`src/rtl/pattern_player.sv`:
```
// Plays one Simon Says round by walking the pattern ROM from address 0 to round_len-1.
// Each step lights the fetched pattern for ON_TICKS cycles, then blanks the LEDs for OFF_TICKS cycles.
module pattern_player #(
    parameter int ADDR_W    = 8,
    parameter int BTN_W     = 12,
    parameter int ON_TICKS  = 1000,
    parameter int OFF_TICKS = 500
) (
    input  logic              clk,
    input  logic              rst_n,
    input  logic              start,
    input  logic [ADDR_W-1:0] round_len,
    output logic [ADDR_W-1:0] sel,
    output logic              en,
    input  logic [BTN_W-1:0]  btns_in,
    output logic [BTN_W-1:0]  leds,
    output logic              busy,
    output logic              done
);

    // Handshake: a round request is a single-cycle start pulse, accepted only in IDLE.
    // busy covers the accepted round, and done pulses for one cycle when it ends.
    // done and busy are never high in the same cycle.
    localparam int MAX_TICKS = (ON_TICKS > OFF_TICKS) ? ON_TICKS : OFF_TICKS;
    localparam int TIMER_W   = (MAX_TICKS > 1) ? $clog2(MAX_TICKS) : 1;
    localparam logic [TIMER_W-1:0] ON_LOAD  = TIMER_W'(ON_TICKS - 1);
    localparam logic [TIMER_W-1:0] OFF_LOAD = TIMER_W'(OFF_TICKS - 1);

    typedef enum logic [2:0] {
        S_IDLE,
        S_FETCH,
        S_LOAD,
        S_SHOW,
        S_GAP,
        S_FIN
    } state_t;

    state_t              state, state_d;
    logic [TIMER_W-1:0]  timer, timer_d;
    logic [ADDR_W-1:0]   len_q, len_d;
    logic [ADDR_W-1:0]   sel_d;
    logic [BTN_W-1:0]    leds_d;
    logic                en_d, busy_d, done_d;

    always_ff @(posedge clk or negedge rst_n) begin
        if (!rst_n) begin
            state <= S_IDLE;
            timer <= '0;
            len_q <= '0;
            sel   <= '0;
            en    <= 1'b0;
            leds  <= '0;
            busy  <= 1'b0;
            done  <= 1'b0;
        end else begin
            state <= state_d;
            timer <= timer_d;
            len_q <= len_d;
            sel   <= sel_d;
            en    <= en_d;
            leds  <= leds_d;
            busy  <= busy_d;
            done  <= done_d;
        end
    end

    // Every output is registered, so each value below is what the pin shows next cycle.
    always_comb begin
        state_d = state;
        timer_d = timer;
        len_d   = len_q;
        sel_d   = sel;
        leds_d  = leds;
        busy_d  = busy;
        en_d    = 1'b0;
        done_d  = 1'b0;
        unique case (state)
            S_IDLE: begin
                if (start) begin
                    if (round_len != '0) begin
                        len_d   = round_len;
                        sel_d   = '0;
                        en_d    = 1'b1;
                        busy_d  = 1'b1;
                        state_d = S_FETCH;
                    end else begin
                        done_d  = 1'b1;
                        state_d = S_FIN;
                    end
                end
            end
            S_FETCH: state_d = S_LOAD;
            S_LOAD: begin
                leds_d  = btns_in;
                timer_d = ON_LOAD;
                state_d = S_SHOW;
            end
            S_SHOW: begin
                if (timer == '0) begin
                    leds_d  = '0;
                    timer_d = OFF_LOAD;
                    state_d = S_GAP;
                end else begin
                    timer_d = timer - 1'b1;
                end
            end
            S_GAP: begin
                if (timer != '0) begin
                    timer_d = timer - 1'b1;
                end else if (sel == len_q - ADDR_W'(1)) begin
                    // busy drops as done rises so the two never overlap
                    done_d  = 1'b1;
                    busy_d  = 1'b0;
                    state_d = S_FIN;
                end else begin
                    sel_d   = sel + ADDR_W'(1);
                    en_d    = 1'b1;
                    state_d = S_FETCH;
                end
            end
            S_FIN: state_d = S_IDLE;
            default: state_d = S_IDLE;
        endcase
    end

endmodule
```
`config.mk`:
```
export PLATFORM = asap7
export DESIGN_NAME = pattern_player
export DESIGN_NICKNAME = d
export VERILOG_FILES = /design/src/rtl/pattern_player.sv
export SDC_FILE = /design/constraint.sdc
export NUM_CORES = 1
export LEC_CHECK = 0
export BUFFER_PORTS_ARGS = -buffer_cell BUFx2_ASAP7_75t_R
export CORE_MARGIN = 1
export CORE_UTILIZATION = 52
export CORNER = BC
export CTS_CLUSTER_SIZE = 12
export DETAILED_ROUTE_END_ITERATION = 10
export GPL_TIMING_DRIVEN = 0
export HOLD_SLACK_MARGIN = 3.0
export PLACE_DENSITY = 0.87
export SETUP_SLACK_MARGIN = 5.0
export SYNTH_ARGS = -nofsm -noshare
export SYNTH_HDL_FRONTEND = slang
export SYNTH_SLANG_ARGS = --single-unit
```
`constraint.sdc`:
```
# times in ps, capacitances in fF
create_clock -name clk -period 210 [get_ports clk]
set_input_delay 21 -clock clk [delete_from_list [all_inputs] [get_ports clk]]
set_output_delay 21 -clock clk [all_outputs]
set_load 1 [all_outputs]
```
Word-level counts from Yosys, hierarchy flattened

Index checks and enable logic that the tools add are counted.

Bits of input ports: 23
Word-level logic and storage cells: 67
Output and inout port bits: 23
Register bits after elaboration: 44

Equal/unequal tests: 12
Multiplexer cells: 31
$add $sub $neg: 3
Reductions and logical operators: 13

Operators by type and width:

| kind                  | count |
|---|---|
| $mux 8                | 4 |
| $pmux 10 s3           | 1 |
| $pmux 12 s2           | 1 |
| $mux 10               | 2 |
| $pmux 8 s2            | 1 |
| $mux 3                | 5 |
| $pmux 3 s5            | 1 |
| $ne 2x2->1 const B    | 7 |
| $mux 1                | 12 |
| $mux 12               | 1 |
| $logic_not 10->1      | 1 |
| $reduce_and 5->1      | 2 |
| $reduce_bool 10->1    | 1 |
| $sub 10x1->10 const B | 1 |
| $add 8x1->8 const B   | 1 |
| $eq 8x8->1            | 1 |
| $reduce_bool 8->1     | 1 |
| $sub 8x1->8 const B   | 1 |
| $eq 3x2->1 const B    | 2 |
| $pmux 1 s2            | 3 |
| $reduce_and 3->1      | 2 |
| $reduce_and 2->1      | 2 |
| $reduce_bool 2->1     | 2 |
| $eq 3x1->1 const B    | 1 |
| 3 further kinds       | 3 |

Longest topological paths before layout

Gate-level depths: netlist of the first run.

Depth after elaboration: 5
Depth in mapped cells: 8
Gate-level depth less buffers: 6

Worst setup path after synthesis of the first run

No wires, ideal clock.

Path type: flip-flop to flip-flop
Start point: register len_q[0]
End point: register sel[0]
Setup time: 14.7 ps
Path buffers: 1
Cell stages (with the launch flop): 8
Required time: 195.3 ps
Path slack: -0.5 ps
Arrival time: 195.8 ps
Path through: DFFASRHQNx1 AND4x2 AND2x4 OA211x2 BUFx2 OA21x2 AO21x1 AO22x2

Longest elaborated chain between the ends: 4

RTL lines:

| item                       | line | RTL |
|---|---|---|
| start, declared            | 40   | `logic [ADDR_W-1:0] len_q, len_d;` |
| start signal, assigned     | 58   | `len_q <= len_d;` |
| $sub 8x1->8                | 110  | `end else if (sel == len_q - ADDR_W'(1)) begin` |
| $eq 8x8->1                 | 110  |  |
| $ne 2x2->1 (no line)       | n/a  |  |
| $reduce_and 5->1 (no line) | n/a  |  |
| end signal, assigned       | 59   | `sel <= sel_d;` |
| end, declared              | 13   | `output logic [ADDR_W-1:0] sel,` |

Every way passes these cells.
A chain may end at the register's enable or synchronous reset.

Worst setup path after layout of the first run

Start point: register len_q[1]
End point: register sel[3]

The elaborated chain is that of the path after synthesis.

==> results.yml, run 1 <==
status:
  status: "finished, violations left"
  failed_checks: "negative setup slack"
drt:
  num_vias: 3207
  drt-total-wl_um: 801
  viasPerCell: 6.545
  drt_iter0_drc: 122
  first_pass_iters: 4
  wl_per_cell_um: 1.635
  drc: 0
  final_antenna_net_count: 0
floorplanning:
  dieArea_um2: 112.3
  fp.dieH_um: 10.60
  coreArea_um2: 71.41
  ios: 46
  die_w_um: 10.60
  initial_core_util: 0.5382
  num_rows: 31
worst_setup_path:
  cpPeakStageDelay_ps: 51
  reg2reg_to: "sel[3]"
  worst_setup_path_end_kind: "register"
  required_ps: 239
  reg2reg_from: "len_q[1]"
  r2r_cells: 8
  reg2reg_slack_ps: -4
  cp.arrival_ps: 244
  worstPathMaxFanout: 5
  cp_slowest_cell: "DFFASRHQNx1"
  critPathKind: "reg2reg"
  critPathLaunchType: "register"
  crit_top_cell: "BUFx3"
  worstPathCellList: "BUFx3 -> XOR2x2 -> AND3x1 -> AO21x1 -> AND4x1 -> BUFx3 -> AO221x1 -> AO21x2"
sta:
  fin_crit_sh: 1.021
  worstMarginPinSlew_ps: 140.3
  fin_tns_setup_ps: -10.97
  worst_slack_ps: -4.352
  finalSetupViolCount: 4
  timing.fmax_ghz: 4.665
  relSlewSlack: 0.5615
  hold_viol: 0
  final_max_slew_viol_count: 0
  period_needed_ps: 214.4
  finalClockSkew_ps: 4.321
  rsz0062_at_grt: "true"
yosys:
  synthCells: 262
  synthXorXnorAreaFrac: 0.04590
  yosysWarnings: 1
  synthAdderAreaFrac: 0
  synthSimpleGateAreaFrac: 0.1885
  synth_top_cells_by_area: "DFFASRHQNx1 43%, AO32x1 4.6%, INVx1 4.1%"
  yosysUniqueCellTypes: 43
  synth.top_cell.area_share: 0.4340
  synth_comb_area_leader: "compound AO/OA/AOI/OAI gates"
  netlist_top_cells_count: "44 x DFFASRHQNx1, 36 x INVx1, 18 x NAND2x1"
  synth_top_cell_by_area: "DFFASRHQNx1"
  synthArstFlopShare: 1.000
  synth.avg_cell_area_um2: 0.1467
  synth-compound-area-share: 0.2564
  netlist_area_um2: 38.43
  synth_seq_cells: 44
  synth_ff_type: "DFFASRHQNx1"
  yosysMostFrequentCell: "DFFASRHQNx1"
  seq_area_frac_synth: 0.4340
global_route:
  grt_pass1_wl_mm: 1.271
  grt.overflow.total: 0
  grt_use_total: 0.08569
  grt_max_degree: 45
  grt_pass1_vias: 2846
final_layout:
  final_area_um2: 52.08
  final_cells: 490
  drive_gt1_frac: 0.4790
  antenna_cells: 0
  fin_util: 0.7293
  fillCellCount: 345
  synthToLayoutAreaGrowth_pct: 35.51
  nets: 450
cts:
  clock-root-buffer: "BUFx2"
  cts.sinks: 44
  path_clk_slew_ps: 35
  clk_latency_ps: 42
  cts_buffer_depth: 2
  cts.htree.levels: 2
  cts_inserted_buffers: 5
  cts_tree: "done"
placed_design:
  gp_congestion: 0.5536
  portBuffers: 45
  dp_hpwl_um: 536.2
  placedCellCount: 412
  place_area_um2: 45.42
min_path:
  holdCritPathClass: "in2reg"
  min_delay_path_depth: 4
  min_from: "btns_in[8]"
  whs_endpoint: "leds[8]"
pwr:
  power_density_nw_per_um2: 9245
  total_power_mw: 0.4815
  ir_drop_uv: 3869
  leakagePower_nw: 31.20
flow_run:
  maxCapViolCount: 0
[layer usage]
metal / track usage / routed length [µm]
M5: 0.02907 / 29
M4: 0.01996 / 76
M6: 0 / 0
M7: 0 / 0
M2: 0.1958 / 289
M3: 0.1741 / 405
[logic make-up after synthesis]
family | count (synthesis)
and+or+nand+nor | 73
other | 1
AOI/OAI and AO/OA | 83
buffers and inverters | 50
xor gates and xnor gates | 11
DFF | 44
[worst max-delay path by stage]
stage	from	end	slack (ps)	cells after the start
after CTS	len_q[1]	sel[4]	-1	8
after floorplan	len_q[1]	sel[0]	5	6
final	len_q[1]	sel[3]	-4	8
after global placement	len_q[1]	sel[0]	-9	6
after detailed placement	len_q[0]	sel[0]	-10	6
after global routing	len_q[1]	sel[3]	-10	8
[power by group]
group | switching, mW | internal (mW) | leakage (nW)
Clock | 0.115 | 0.0431 | 0.413
Sequential | 0.00447 | 0.241 | 5.18
Combinational | 0.0354 | 0.0434 | 25.6
[what timing repair did]
action / 4_1_cts / 5_1_grt
hold buffers: 38 / 3
pin swaps: 15 / 14
hold endpoints to repair: 23 / 4
endpoints found under the setup margin: 23 / 23
gates cloned: 2 / 0
setup buffers: 18 / 10
resized for setup: 3 / 4
[sequential cells by signal, summed over array words and instances, names as in the netlist]
name and cells:
timer 10, busy 1, en 1, len_q 8
state 3, done 1, leds 12, sel 8
[cells in the final DEF, fill, tap and decap left out, types with 11 or more instances in the layout]
master / count
AND4x1: 11
DFFASRHQNx1: 44
OA211x2: 12
OA21x2: 12
INVx1: 36
BUFx2: 97
AO32x1: 15
TIEHIx1: 44
NAND2x1: 17
BUFx3: 30
[cell type report]
type / count / area (µm²) / share of cell area
Multi-Input combinational cell: 167 / 19.20 / 0.3687
Sequential cell: 44 / 16.68 / 0.3203
Timing Repair Buffer: 116 / 9.010 / 0.1730
Tie cell: 44 / 1.925 / 0.03695
Tap cell: 62 / 1.808 / 0.03471
Inverter: 37 / 1.633 / 0.03135
Buffer: 12 / 1.196 / 0.02296
Clock buffer: 5 / 0.3645 / 0.006999
Clock inverter: 3 / 0.2624 / 0.005039
[through the flow]
| stage | setup slack [ps] | hold slack, ps |
|---|---|---|
| floorplan | 4.775 | 4.097 |
| global placement | -8.849 | 37.05 |
| detailed placement | -9.661 | 37.37 |
| CTS | -1.131 | 3.059 |
| global route | -10.11 | 10.89 |
| finish | -4.352 | 11.98 |
[worst max-delay path, delay by kind of cell, from the launching register on]
family / cells / cell delay [ps]
AOI/OAI and AO/OA: 3 / 42
xor gates and xnor gates: 1 / 25
buffers and inverters: 2 / 38
DFF: 1 / 51
and+or+nand+nor: 2 / 43
No activity file was read; power rests on OpenSTA's default activity.
==> run 2, diff against run 1 <==
--- a/config.mk
+++ b/config.mk
@@ -5,15 +5,16 @@
 export SDC_FILE = /design/constraint.sdc
 export NUM_CORES = 1
 export LEC_CHECK = 0
+export ABC_AREA = 1
 export BUFFER_PORTS_ARGS = -buffer_cell BUFx2_ASAP7_75t_R
 export CORE_MARGIN = 1
-export CORE_UTILIZATION = 52
+export CORE_UTILIZATION = 53
 export CORNER = BC
 export CTS_CLUSTER_SIZE = 12
 export DETAILED_ROUTE_END_ITERATION = 10
 export GPL_TIMING_DRIVEN = 0
 export HOLD_SLACK_MARGIN = 3.0
-export PLACE_DENSITY = 0.87
+export PLACE_DENSITY = 0.88
 export SETUP_SLACK_MARGIN = 5.0
 export SYNTH_ARGS = -nofsm -noshare
 export SYNTH_HDL_FRONTEND = slang
==> run 2 against run 1 <==
The flow still finishes with violations (negative setup slack). First-iteration DRC count fell by 47%. Sequential power down 3%. Non-clock buffer count is 18 higher. Setup slack got worse by 18 ps. Routed wire length increased by 27%. Total power shrank 4.7%. Combinational power shrank 28%. Largest cell class unchanged.
==> results.yml, run 2 <==
yosys:
  synth_top_cell_by_area: "DFFASRHQNx1"
  synthArstFlopShare: 1.000
  synth_seq_cells: 44
  synth.top_cell.area_share: 0.3963
  netlist_top_cells_count: "51 x NOR2x1, 44 x DFFASRHQNx1, 43 x INVx1"
  yosysUniqueCellTypes: 31
  synth_ff_type: "DFFASRHQNx1"
  synthCells: 310
  synth_top_cells_by_area: "DFFASRHQNx1 40%, NOR2x1 11%, AOI21x1 6.7%"
  seq_area_frac_synth: 0.3963
  synth.avg_cell_area_um2: 0.1358
  yosysWarnings: 1
  netlist_area_um2: 42.09
  yosysMostFrequentCell: "NOR2x1"
cts:
  cts_buffer_depth: 2
  clk_latency_ps: 45
  cts_inserted_buffers: 5
  cts_tree: "done"
  clock-root-buffer: "BUFx2"
  path_clk_slew_ps: 37
  cts.sinks: 44
  cts.htree.levels: 2
placed_design:
  dp_hpwl_um: 586.8
  gp_congestion: 0.5443
  portBuffers: 45
  placedCellCount: 462
  dp_slack_ps: -40.74
  place_area_um2: 49.19
drt:
  wl_per_cell_um: 1.811
  drc: 0
  first_pass_iters: 4
  viasPerCell: 6.275
  num_vias: 3514
  drt-total-wl_mm: 1.014
  drt_iter0_drc: 65
  final_antenna_net_count: 0
worst_setup_path:
  required_ps: 241
  critPathKind: "reg2reg"
  worst_setup_path_end_kind: "register"
  crit_start: "len_q[0]"
  worstPathMaxFanout: 7
  r2r_cells: 11
  reg2reg_from: "len_q[0]"
  reg2reg_slack_ps: -23
  critPathLaunchType: "register"
  reg2reg_to: "sel[2]"
  cp.arrival_ps: 264
sta:
  timing.fmax_ghz: 4.295
  fin_tns_setup_ps: -326.3
  final_max_slew_viol_count: 0
  finalClockSkew_ps: 6.057
  finalSetupViolCount: 31
  worst_slack_ps: -22.83
  worstMarginPinSlew_ps: 158.0
  fin_crit_sh: 1.109
  period_needed_ps: 232.8
  relSlewSlack: 0.5063
  rsz0062_at_grt: "true"
  hold_viol: 0
pwr:
  ir_drop_uv: 2805
  leakagePower_nw: 39.18
  total_power_mw: 0.4588
  power_density_nw_per_um2: 7721
final_layout:
  final_common_cell: "BUFx2"
  nets: 518
  drive_gt1_frac: 0.4435
  synthToLayoutAreaGrowth_pct: 41.15
  largestRegisters: "leds (12), timer (10)"
  mostFrequentLayoutCells: "96 x BUFx2, 44 x DFFASRHQNx1, 44 x TIEHIx1"
  final_area_um2: 59.41
  final_cells: 560
  antenna_cells: 0
  largest_reg_flops: 12
  largest-register: "leds"
min_path:
  min_delay_path_depth: 3
  whs_endpoint: "leds[4]"
  min_from: "btns_in[4]"
  holdCritPathClass: "in2reg"
global_route:
  grt_pass1_wl_mm: 1.499
  grt_use_total: 0.09576
  grt_max_degree: 45
  grt_pass1_vias: 3270
  grt.overflow.total: 0
floorplanning:
  fp.dieH_um: 10.91
  num_rows: 32
  die_w_um: 10.91
  initial_core_util: 0.5501
  dieArea_um2: 119.1
  coreArea_um2: 76.52
  ios: 46
flow_run:
  maxCapViolCount: 0
status:
  status: "finished, violations left"
  failed_checks: "negative setup slack"
## run 2: worst max-delay path by stage
stage / slack, ps / depth (start not counted) / endpoint
floorplan: -21 / 10 / len_q[6]
CTS: -20 / 11 / sel[6]
finish: -23 / 11 / sel[2]
global placement: -36 / 10 / sel[6]
global route: -32 / 11 / sel[1]
detailed placement: -41 / 10 / sel[6]
## run 2: per-stage QoR
stage / hold slack, ps / utilization
floorplan: 4.097 / -
global placement: 35.27 / 0.6429
detailed placement: 35.42 / 0.6429
CTS: 3.116 / 0.7454
global route: 0.7872 / 0.7765
finish: 3.270 / 0.7765
## run 2: layer usage
layer	GRT usage	up-vias	wire, µm
M3	0.2102	281	556
M6	0	0	0
M1	-	1318	-
M5	0.02813	0	42
M2	0.1986	1871	306
M7	0	-	0
M4	0.02608	44	109
## run 2: kinds of logic (layout without fill, tap and decap cells)
family                    count (synthesis)  in the layout  synth area share
DFF                                      44             44            0.3963
buffers and inverters                    58            201           0.07794
AOI/OAI and AO/OA                        72             72            0.1888
and+or+nand+nor                         126            126            0.3017
other                                     1             44          0.001039
xor gates and xnor gates                  9              9           0.03429
## run 2: report_power, final
| group | leakage [nW] | internal (mW) | switching, mW |
|---|---|---|---|
| Combinational | 33.6 | 0.0269 | 0.0299 |
| Clock | 0.413 | 0.0433 | 0.121 |
| Sequential | 5.18 | 0.236 | 0.00147 |
| Total | 39.2 | 0.306 | 0.153 |
## run 2: what timing repair did
action	in CTS	in global routing
setup buffers	32	15
pin swaps	22	18
endpoints found under the hold margin	29	0
setup endpoints to repair	44	41
gates cloned	1	1
gates resized for setup	26	21
hold buffers	41	0
## run 2: worst max-delay path, cell delays in order, from the launching register on
cell and delay (ps):
DFFASRHQNx1 48, BUFx6f 18, NAND3x2 21, BUFx3 18
OAI21x1 7, NAND2x1 12, XOR2x2 27, NAND3x1 10
OAI21x1 16, BUFx6f 19, NOR2x1 9, NOR2x1 8
## run 2: cell type report
class,instances,area (µm²)
multi-input cells,207,23.46
fillers,304,17.10
clock inverters,3,0.2624
inverters,47,2.245
plain buffers,11,1.356
repair buffers,135,11.26
tie cells,44,1.925
clock buffers,5,0.3645
flip-flops and latches,44,16.68
well taps,64,1.866
==> run 3, diff against run 2 <==
--- a/config.mk
+++ b/config.mk
@@ -16,6 +16,7 @@
 export HOLD_SLACK_MARGIN = 3.0
 export PLACE_DENSITY = 0.88
 export SETUP_SLACK_MARGIN = 5.0
+export SKIP_LAST_GASP = 1
 export SYNTH_ARGS = -nofsm -noshare
 export SYNTH_HDL_FRONTEND = slang
 export SYNTH_SLANG_ARGS = --single-unit
==> run 3 against run 2 <==
The run still ends with negative setup slack unresolved. Flip-flop and latch count is the same. Cell count shrank 0.18%. Fmax shrank 1.9%. Clock power is essentially flat. Routed wire length grew 2.5%. First-iteration DRC count grew 55%. Via count grew 2.0%. Sequential share of layout area is essentially flat. Hold slack gained 3.4 ps. Clock skew shrank 0.38 ps. Sequential power is essentially flat. Core utilization shrank 0.13 points. Largest power group unchanged. Highest routed layer unchanged.
==> results.yml, run 3 (synthesis results as in run 2) <==
pwr:
  power_density_nw_per_um2: 7739
  ir_drop_uv: 3182
  leakagePower_nw: 38.99
global_route:
  grt_pass1_vias: 3227
  grt_pass1_wl_mm: 1.480
  grt.overflow.total: 0
  grt_max_degree: 45
  grt_use_total: 0.09453
final_layout:
  final_common_cell: "BUFx2"
  final_cells: 559
  mostFrequentLayoutCells: "97 x BUFx2, 44 x DFFASRHQNx1, 44 x TIEHIx1"
  largest-register: "leds"
  largest_reg_flops: 12
  synthToLayoutAreaGrowth_pct: 40.91
  antenna_cells: 0
  nets: 517
  drive_gt1_frac: 0.4444
  largestRegisters: "leds (12), timer (10)"
worst_setup_path:
  required_ps: 246
  critPathKind: "reg2reg"
  worst_setup_path_end_kind: "register"
  critPathLaunchType: "register"
  cp.arrival_ps: 274
  worstPathMaxFanout: 6
cts:
  cts.sinks: 44
  cts.htree.levels: 2
  clk_latency_ps: 44
  cts_tree: "done"
  cts_buffer_depth: 2
  clock-root-buffer: "BUFx2"
  path_clk_slew_ps: 36
  cts_inserted_buffers: 5
drt:
  final_antenna_net_count: 0
  first_pass_iters: 4
  wl_m2_um: 333
  drt_iter0_drc: 101
  wl_m3_um: 563
  wl_m4_um: 106
  drc: 0
  drt-total-wl_mm: 1.039
  viasPerCell: 6.411
  num_vias: 3584
  wl_per_cell_um: 1.859
floorplanning:
  initial_core_util: 0.5501
  die_w_um: 10.91
  fp.dieH_um: 10.91
  coreArea_um2: 76.52
  num_rows: 32
  ios: 46
  dieArea_um2: 119.1
sta:
  worst_slack_ps: -27.40
  finalSetupViolCount: 39
  worstMarginPinSlew_ps: 159.9
  rsz0062_at_grt: "true"
  final_max_slew_viol_count: 0
  hold_viol: 0
  finalClockSkew_ps: 5.674
  timing.fmax_ghz: 4.212
  fin_crit_sh: 1.130
  period_needed_ps: 237.4
  relSlewSlack: 0.5002
  fin_tns_setup_ps: -436.7
placed_design:
  placedCellCount: 462
  gp_congestion: 0.5443
  portBuffers: 45
  dp_hpwl_um: 586.8
flow_run:
  maxCapViolCount: 0
min_path:
  holdCritPathClass: "in2async"
status:
  failed_checks: "negative setup slack"
  status: "finished, violations left"
-- run 3: cell types whose count changed in the layout (fill, tap and decap cells not counted) --
cell and change:
BUFx3 -2, INVx2 +2, BUFx2 +1, INVx1 -1, INVx3 -1
-- run 3: cell type report --
| type | instances | area [µm²] |
|---|---|---|
| repair buffers | 134 | 11.15 |
| clock inverters | 3 | 0.2624 |
| flip-flops and latches | 44 | 16.68 |
| plain buffers | 11 | 1.356 |
| tie cells | 44 | 1.925 |
| multi-input cells | 207 | 23.46 |
| fillers | 325 | 17.20 |
| clock buffers | 5 | 0.3645 |
| well taps | 64 | 1.866 |
| inverters | 47 | 2.245 |
-- run 3: worst paths after layout --
path,startpoint,end,slack [ps],cells past startpoint
setup / recovery,len_q[2],en,-27,12
hold / removal,rst_n,sel[3],7,2
setup reg to reg,len_q[2],en,-27,12
hold reg to reg,busy,busy,41,1
max in group asynchronous,rst_n,leds[8],162,2
min in group clk,round_len[6],len_q[6],12,5
-- run 3: where the power goes --
group          switching, mW  internal [mW]  total (mW)  leakage [nW]
clock                  0.121         0.0434       0.165         0.413
sequential           0.00159          0.236       0.237          5.18
combinational         0.0299         0.0272      0.0572          33.4
-- run 3: critical path: stages, from the launching register on --
cell and delay, ps:
DFFASRHQNx1 61, BUFx3 23, INVx2 10, NOR2x2 10
NAND2x1 17, NAND3x1 11, NAND2x1 12, NOR2x1 12
NAND3x1 18, OAI21x1 13, BUFx6f 19, BUFx6f 14
INVx2 4
-- run 3: timing repair --
| action | 4_1_cts | 5_1_grt |
|---|---|---|
| gates resized for setup | 25 | 22 |
| cloned | 1 | 1 |
| setup endpoints to repair | 44 | 40 |
| hold buffers | 41 | 1 |
| pin swaps | 20 | 21 |
| setup buffers | 32 | 13 |
| hold endpoints to repair | 29 | 1 |
-- run 3: routing by layer --
layer  vias to the layer above  part of all wire  track usage
M3                         298              0.54       0.2102
M6                           0                 0            0
M5                           0             0.035      0.02465
M1                        1316                 -            -
M4                          44              0.10      0.02140
M2                        1926              0.32       0.1997
M7                           -                 0            0
-- run 3: per-stage QoR --
step                      utilization  hold slack, ps  setup slack (ps)  instance area (µm²)  power [mW]
after floorplan                     -           4.097            -21.11                44.05      0.2588
after global placement         0.6429           35.27            -35.63                49.19      0.2811
after detailed placement       0.6429           35.42            -40.74                49.19      0.2818
after CTS                      0.7452           3.116            -20.14                57.02      0.4541
after global routing           0.7752           9.823            -31.99                59.31      0.4701
final                          0.7752           6.685            -27.40                59.31      0.4590
